**config.mk**
```make
export PLATFORM = ihp-sg13g2
export DESIGN_NAME = ai_result_stabilizer
export DESIGN_NICKNAME = d
export VERILOG_FILES = /design/src/rtl/ai_recog_pkg.sv /design/src/rtl/ai_vote_argmax.sv /design/src/rtl/ai_result_stabilizer.sv
export SDC_FILE = /design/constraint.sdc
export NUM_CORES = 1
export LEC_CHECK = 0
export BUFFER_PORTS_ARGS = -buffer_cell sg13g2_buf_1
export CORE_ASPECT_RATIO = 0.7
export CORE_MARGIN = 25
export CORE_UTILIZATION = 25
export CTS_CLUSTER_DIAMETER = 150
export DETAILED_ROUTE_END_ITERATION = 8
export PLACE_DENSITY_LB_ADDON = 0.1
export SETUP_SLACK_MARGIN = 0.3
export SYNTH_ARGS = -nofsm -noshare
export SYNTH_HDL_FRONTEND = slang
export SYNTH_SLANG_ARGS = --single-unit
```
**constraint.sdc**
```tcl
create_clock -name clk -period 8.4 [get_ports clk]
set_clock_uncertainty 0.1 [all_clocks]
set_input_delay 0.84 -clock clk [delete_from_list [all_inputs] [get_ports clk]]
set_output_delay 0.84 -clock clk [all_outputs]
set_load 0.03 [all_outputs]
```
**src/rtl/ai_recog_pkg.sv**
```systemverilog
// Shared definitions for the AI signal recognizer: waveform type codes,
// the stabilizer FSM state encoding and a small vote-count helper.
package ai_recog_pkg;

  localparam int NUM_TYPES = 5;

  localparam logic [2:0] TYPE_SINE     = 3'd0;
  localparam logic [2:0] TYPE_SQUARE   = 3'd1;
  localparam logic [2:0] TYPE_TRIANGLE = 3'd2;
  localparam logic [2:0] TYPE_SAWTOOTH = 3'd3;
  localparam logic [2:0] TYPE_NOISE    = 3'd4;

  typedef enum logic [1:0] {
    IDLE    = 2'd0,
    ACQUIRE = 2'd1,
    LOCKED  = 2'd2
  } stab_state_e;

  // Clamp a vote count into the 5-bit debug field (HIST_DEPTH=32 would need 6).
  function automatic logic [4:0] sat_votes5(input logic [7:0] votes);
    return (votes > 8'd31) ? 5'd31 : votes[4:0];
  endfunction

endpackage

```
**src/rtl/ai_vote_argmax.sv**
```systemverilog
// Combinational argmax over the per-type vote counters; the lowest type code
// wins ties because only a strictly larger count replaces the current pick.
module ai_vote_argmax
  import ai_recog_pkg::*;
#(
  parameter int CNT_W = 4
) (
  input  logic [NUM_TYPES-1:0][CNT_W-1:0] counts_i,
  output logic [2:0]                      winner_o,
  output logic [CNT_W-1:0]                winner_cnt_o
);

  always_comb begin
    winner_o     = 3'd0;
    winner_cnt_o = counts_i[0];
    for (int i = 1; i < NUM_TYPES; i++) begin
      if (counts_i[i] > winner_cnt_o) begin
        winner_o     = 3'(i);
        winner_cnt_o = counts_i[i];
      end
    end
  end

endmodule

```
**src/rtl/ai_result_stabilizer.sv**
```systemverilog
// Turns the per-window classifier stream into a held, flicker-free verdict.
// Define AI_STAB_DEBUG_EN to build the reject counter and winner-vote debug port.
module ai_result_stabilizer
  import ai_recog_pkg::*;
#(
  parameter int HIST_DEPTH     = 8,
  parameter int LOCK_COUNT     = 5,
  parameter int CONF_THRESH    = 128,
  parameter int TIMEOUT_CYCLES = 50_000_000
) (
  input  logic       clk,
  input  logic       rst_n,
  input  logic       ai_enable,
  input  logic [2:0] waveform_type,
  input  logic [7:0] confidence,
  input  logic       result_valid,
  output logic [2:0] stable_type,
  output logic [7:0] stable_confidence,
  output logic       locked,
  output logic       stable_valid,
  output logic       type_changed,
  output logic       result_stale,
  output logic [15:0] dbg_reject_cnt,
  output logic [4:0]  dbg_winner_votes
);

  localparam int PTR_W  = $clog2(HIST_DEPTH);
  localparam int FILL_W = $clog2(HIST_DEPTH + 1);
  localparam int CNT_W  = FILL_W;
  localparam int SUM_W  = $clog2(HIST_DEPTH * 255 + 1);
  localparam int IDLE_W = $clog2(TIMEOUT_CYCLES + 1);

  localparam logic [7:0]        CONF_T8   = 8'(CONF_THRESH);
  localparam logic [FILL_W-1:0] FILL_FULL = FILL_W'(HIST_DEPTH);
  localparam logic [CNT_W-1:0]  LOCK_C    = CNT_W'(LOCK_COUNT);
  localparam logic [IDLE_W-1:0] IDLE_LAST = IDLE_W'(TIMEOUT_CYCLES - 1);

  logic [2:0] hist_type_q [HIST_DEPTH];
  logic [7:0] hist_conf_q [HIST_DEPTH];

  logic [PTR_W-1:0]  wr_ptr_q,   wr_ptr_d;
  logic [FILL_W-1:0] fill_q,     fill_d;
  logic [SUM_W-1:0]  conf_sum_q, conf_sum_d;
  logic [IDLE_W-1:0] idle_q;

  stab_state_e state_q;
  logic [2:0]  stable_type_q;
  logic [7:0]  stable_conf_q;
  logic        locked_q;
  logic        stable_valid_q;
  logic        type_changed_q;
  logic        result_stale_q;
  logic        upd_q;

  logic       accept;
  logic       full;
  logic       timeout_hit;
  logic       flush;
  logic [2:0] ev_type;
  logic [7:0] ev_conf;

  logic [NUM_TYPES-1:0][CNT_W-1:0] vote_cnt;
  logic [2:0]       winner;
  logic [CNT_W-1:0] winner_cnt;
  logic [CNT_W-1:0] cur_cnt;

  assign accept = result_valid && ai_enable && (confidence >= CONF_T8)
                  && (waveform_type < 3'(NUM_TYPES));
  assign full   = (fill_q == FILL_FULL);
  // An accept in the same cycle restarts the idle window, so it beats the timeout.
  assign timeout_hit = !accept && (state_q != IDLE) && (idle_q == IDLE_LAST);
  assign flush       = !ai_enable || timeout_hit;

  // When the buffer is full the write slot holds the entry being evicted.
  assign ev_type = hist_type_q[wr_ptr_q];
  assign ev_conf = hist_conf_q[wr_ptr_q];

  always_ff @(posedge clk) begin
    if (accept) begin
      hist_type_q[wr_ptr_q] <= waveform_type;
      hist_conf_q[wr_ptr_q] <= confidence;
    end
  end

  always_comb begin
    wr_ptr_d   = wr_ptr_q;
    fill_d     = fill_q;
    conf_sum_d = conf_sum_q;
    if (flush) begin
      wr_ptr_d   = '0;
      fill_d     = '0;
      conf_sum_d = '0;
    end else if (accept) begin
      wr_ptr_d   = wr_ptr_q + PTR_W'(1);
      fill_d     = full ? fill_q : fill_q + FILL_W'(1);
      conf_sum_d = conf_sum_q + SUM_W'(confidence) - (full ? SUM_W'(ev_conf) : '0);
    end
  end

  always_ff @(posedge clk or negedge rst_n) begin
    if (!rst_n) begin
      wr_ptr_q   <= '0;
      fill_q     <= '0;
      conf_sum_q <= '0;
    end else begin
      wr_ptr_q   <= wr_ptr_d;
      fill_q     <= fill_d;
      conf_sum_q <= conf_sum_d;
    end
  end

  genvar gi;
  generate
    for (gi = 0; gi < NUM_TYPES; gi++) begin : g_vote
      logic [CNT_W-1:0] cnt_q, cnt_d;
      logic             inc, dec;

      assign inc = accept && (waveform_type == 3'(gi));
      assign dec = accept && full && (ev_type == 3'(gi));

      always_comb begin
        cnt_d = cnt_q;
        if (flush)
          cnt_d = '0;
        else if (inc && !dec)
          cnt_d = cnt_q + CNT_W'(1);
        else if (dec && !inc)
          cnt_d = cnt_q - CNT_W'(1);
      end

      always_ff @(posedge clk or negedge rst_n) begin
        if (!rst_n)
          cnt_q <= '0;
        else
          cnt_q <= cnt_d;
      end

      assign vote_cnt[gi] = cnt_q;
    end
  endgenerate

  ai_vote_argmax #(.CNT_W(CNT_W)) u_argmax (
    .counts_i     (vote_cnt),
    .winner_o     (winner),
    .winner_cnt_o (winner_cnt)
  );

  always_comb begin
    cur_cnt = '0;
    for (int i = 0; i < NUM_TYPES; i++) begin
      if (stable_type_q == 3'(i))
        cur_cnt = vote_cnt[i];
    end
  end

  // Decision stage: sees the counters one edge after the accept that moved them.
  always_ff @(posedge clk or negedge rst_n) begin
    if (!rst_n) begin
      state_q        <= IDLE;
      idle_q         <= '0;
      stable_type_q  <= 3'd0;
      stable_conf_q  <= 8'd0;
      locked_q       <= 1'b0;
      stable_valid_q <= 1'b0;
      type_changed_q <= 1'b0;
      result_stale_q <= 1'b0;
      upd_q          <= 1'b0;
    end else begin
      stable_valid_q <= 1'b0;
      type_changed_q <= 1'b0;
      result_stale_q <= 1'b0;
      upd_q          <= accept;
      if (flush) begin
        state_q        <= IDLE;
        idle_q         <= '0;
        stable_type_q  <= 3'd0;
        stable_conf_q  <= 8'd0;
        locked_q       <= 1'b0;
        upd_q          <= 1'b0;
        result_stale_q <= ai_enable;
      end else begin
        stable_conf_q <= 8'(conf_sum_q >> PTR_W);
        if (accept)
          idle_q <= '0;
        else if (state_q != IDLE)
          idle_q <= idle_q + IDLE_W'(1);
        case (state_q)
          IDLE: begin
            if (accept)
              state_q <= ACQUIRE;
          end
          ACQUIRE: begin
            if (upd_q && full && (winner_cnt >= LOCK_C)) begin
              state_q        <= LOCKED;
              stable_type_q  <= winner;
              locked_q       <= 1'b1;
              type_changed_q <= 1'b1;
              stable_valid_q <= 1'b1;
            end
          end
          LOCKED: begin
            if (upd_q) begin
              stable_valid_q <= 1'b1;
              // Hysteresis: the held verdict only yields to a clear majority.
              if ((winner != stable_type_q) && (winner_cnt >= LOCK_C)
                  && (winner_cnt > cur_cnt)) begin
                stable_type_q  <= winner;
                type_changed_q <= 1'b1;
              end
            end
          end
          default: state_q <= IDLE;
        endcase
      end
    end
  end

  assign stable_type       = stable_type_q;
  assign stable_confidence = stable_conf_q;
  assign locked            = locked_q;
  assign stable_valid      = stable_valid_q;
  assign type_changed      = type_changed_q;
  assign result_stale      = result_stale_q;

`ifdef AI_STAB_DEBUG_EN
  logic [15:0] reject_cnt_q;
  logic [4:0]  winner_votes_q;

  always_ff @(posedge clk or negedge rst_n) begin
    if (!rst_n) begin
      reject_cnt_q   <= 16'd0;
      winner_votes_q <= 5'd0;
    end else if (flush) begin
      reject_cnt_q   <= 16'd0;
      winner_votes_q <= 5'd0;
    end else begin
      if (result_valid && !accept && (reject_cnt_q != 16'hFFFF))
        reject_cnt_q <= reject_cnt_q + 16'd1;
      winner_votes_q <= sat_votes5(8'(winner_cnt));
    end
  end

  assign dbg_reject_cnt   = reject_cnt_q;
  assign dbg_winner_votes = winner_votes_q;
`else
  assign dbg_reject_cnt   = 16'd0;
  assign dbg_winner_votes = 5'd0;
`endif

endmodule

```
==> results.toml <==
[synthesis]
ys_top_cells_by_area = "dfrbpq_1 (44%), mux2_1 (7.4%), nor2_1 (4.8%)"
yosysWarnings = 1
synth-seq-cells = 170
synthCells = 1135
syn_area_per_cell_sq_um = 16.6
yosysTopAreaCell = "dfrbpq_1"
ys_types = 41
synth.cell_area_sq_mm = 0.0188
seq_area_frac_synth_pct = 44.3
yosys.area.top_type_share_pct = 44.3

[clock_network]
cts_sinks = 170
ctsResizeCount = 0
numCtsBuffers = 49
clk_latency_ns = 0.30
cts_setup_buffers = 0
cts_tree = "built"
cts_hold_buf = 0
cts_max_path_buffers = 3
cts_root_buf = "buf_16"
cts.clk_slew.worst_paths_ns = 0.02
ctsHtreeMaxLevel = 5

[power_and_ir_drop]
pwr-share-comb_pct = 5.6
p_leak_uw = 3.40
pwr-share-seq_pct = 46.6
pwr-share-clk_pct = 47.9
p_sw_share_pct = 17.2
worst_ir_drop_vdd_v = 0.00161
p_switching_uw = 425
p_per_area_mw_per_mm2 = 115
p_int_uw = 2040
power_uw = 2470

[setup_path]
crit_type = "reg -> reg"
cp-start-kind = "flop"
crit_end = "stable_type[2]$_DFFE_PN0P_"
regToRegSetupSlack_ns = 4.59
worstSetupStartpoint = "g_vote[1].cnt_q[2]$_DFFE_PN0P_"
rr_worst_depth = 17
crit_required_ns = 8.48
r2r-start = "g_vote[1].cnt_q[2]$_DFFE_PN0P_"
endpoint_kind = "flop"
worst_r2r_endpoint = "stable_type[2]$_DFFE_PN0P_"
crit_fanout = 8
worstPathArrival_ns = 3.88

[run_status]
status = "finished with violations"
failed_checks = "fanout limit"

[global_routing]
grt_max_degree = 17
globalRouteOverflowTotal = 0
track_usage_pct = 5.08
grt_pass1_vias = 8539
grt_pass1_wl_mm = 60.8
antenna_found_initial = 0

[hold_path]
hp-class = "reg -> reg"
holdCritStartpoint = "hist_type_q[3][1]$_DFFE_PP_"

[placed_design]
dp.cells = 1231
numPortBuffers = 29
hpwl_mm = 31.0
place_ws_ns = 4.59
place.gp.congestion = 0.457

[sta]
drv_fanout = 1
timing.hold.ws_ns = 0.180
slew_headroom_pct = 68.2
slew_violations = 0
worst_slew_pin_slew_ns = 0.798
fmax_mhz = 263
setup_violations = 0
fin_ws_ns = 4.59
rsz0062_at_grt = "no"
final-hold-violation-count = 0
setup-tns-final_ns = 0
period_minus_slack_ns = 3.81
period_share_pct = 45.3

[die]
pin_count = 51
nWellTaps = 0
die_x_microns = 378
die_h_microns = 279
rows = 60
die_area_sq_mm = 0.106
start_util_pct = 25.3
coreArea_sq_mm = 0.0741

[routing]
viasPerCell = 6.06
wirelength_mm = 40.2
drc = 0
post_drt_wl_per_cell_microns = 31.2
vias = 7819
ant_nets = 0
drtIter0Drc = 254
first_pass_iters = 6

[final_layout]
final_cell_count_no_fill = 1290
drive_gt1_share_pct = 5.19
diodes = 0
final_nets = 1297
syn_to_final_growth_pct = 14.0

[flow_run]
maxCapViolations = 0
[synth_stat cells]
cell type / n
dfrbpq_1: 170
nor2_1: 124
nand2_1: 114
o21ai_1: 96
buf_1: 84
mux2_1: 77
xnor2_1: 62
a21oi_1: 48
inv_1: 38
and2_1: 32
nand3_1: 31
nor3_1: 30
nand2b_1: 26
a22oi_1: 22
mux4_1: 21
xor2_1: 20
buf_4: 19
a21o_1: 16
a221oi_1: 13
nand4_1: 10
or3_1: 10
or2_1: 9
nor2b_1: 8
buf_8: 7
nor4_1: 7
and3_1: 5
and4_1: 4
buf_2: 4
nor3_2: 4
nor4_2: 4
inv_2: 3
nand3b_1: 3
or4_1: 3
a21oi_2: 2
buf_16: 2
nor2_2: 2
and2_2: 1
nor2b_2: 1
or3_2: 1
tiehi: 1
tielo: 1
[flip-flops by register name (all words and copies together), names as in the netlist, 2 cells and up]
name / count
fill_q: 4
idle_q: 26
g_vote.cnt_q: 20
stable_type: 3
hist_type_q: 24
state_q: 2
stable_confidence: 8
conf_sum_q: 11
wr_ptr_q: 3
hist_conf_q: 64
[per-stage QoR]
stage,util [%],cell area [sq um]
CTS,28.9,21400
detailed placement,25.8,19200
floorplan,-,19600
global placement,25.8,19200
global route,28.9,21400
finish,28.9,21400
[metal layers]
layer,GRT usage (%),vias up,wire (microns)
Metal1,-,4194,-
Metal2,10.2,3585,18400
Metal3,10.0,38,21500
Metal5,0,-,2
Metal4,0,2,259
[worst min-delay path by stage]
stage,endpoint,slack (ns),depth (start not counted)
6_report,hist_type_q[3][1]$_DFFE_PP_,0.18,2
4_1_cts,hist_conf_q[5][7]$_DFFE_PP_,0.18,1
3_3_place_gp,conf_sum_q[10]$_DFFE_PN0P_,0.17,1
2_1_floorplan,conf_sum_q[10]$_DFFE_PN0P_,0.16,1
5_1_grt,hist_type_q[4][1]$_DFFE_PP_,0.20,2
3_5_place_dp,hist_conf_q[5][7]$_DFFE_PP_,0.18,1
[cell usage in the layout (no fill, tap or decap), types with 22 or more instances in the layout]
cell / count
dfrbpq_1: 170
inv_1: 48
nand3_1: 31
a21oi_1: 48
nand2b_1: 26
nor2_1: 124
nand2_1: 114
mux2_1: 77
buf_16: 49
a22oi_1: 22
buf_1: 105
nor3_1: 30
o21ai_1: 96
and2_1: 32
xnor2_1: 62
tiehi: 88
[critical path, stage by stage, from the launching register on]
cell and delay (ns):
dfrbpq_1 0.22, buf_1 0.21, nand2b_1 0.23, o21ai_1 0.09, a221oi_1 0.23, a221oi_1 0.36
a221oi_1 0.22, nor4_1 0.44, o21ai_1 0.17, and4_1 0.14, a21oi_2 0.11, a22oi_1 0.12
nor2_1 0.20, or4_1 0.16, nand3_1 0.08, o21ai_1 0.33, mux2_1 0.25, nor2_2 0.04
[power groups by stage]
stage | clock network [uW] | logic [uW] | registers, uW
global placement | 0 | 139 | 1160
finish | 1180 | 137 | 1150
global route | 1240 | 155 | 1150
floorplan | 0 | 107 | 1160
CTS | 1200 | 140 | 1150
detailed placement | 0 | 138 | 1160
[cells by family after synthesis]
logic type                synth area share [%]
and+or+nand+nor                           19.6
AOI/OAI and AO/OA                         10.5
DFF                                       44.3
buffers and inverters                     7.48
muxes                                     11.7
xor gates and xnor gates                  6.33
other                                   0.0772
[layout make-up]
type | count | area [sq um]
repair buffers | 105 | 762
clock buffers | 49 | 2220
multi-input cells | 806 | 9040
flip-flops and latches | 170 | 8330
clock inverters | 10 | 54.4
tie cells | 109 | 791
inverters | 41 | 229
fillers | 4975 | 52700
(Power assumes the default switching activity.)
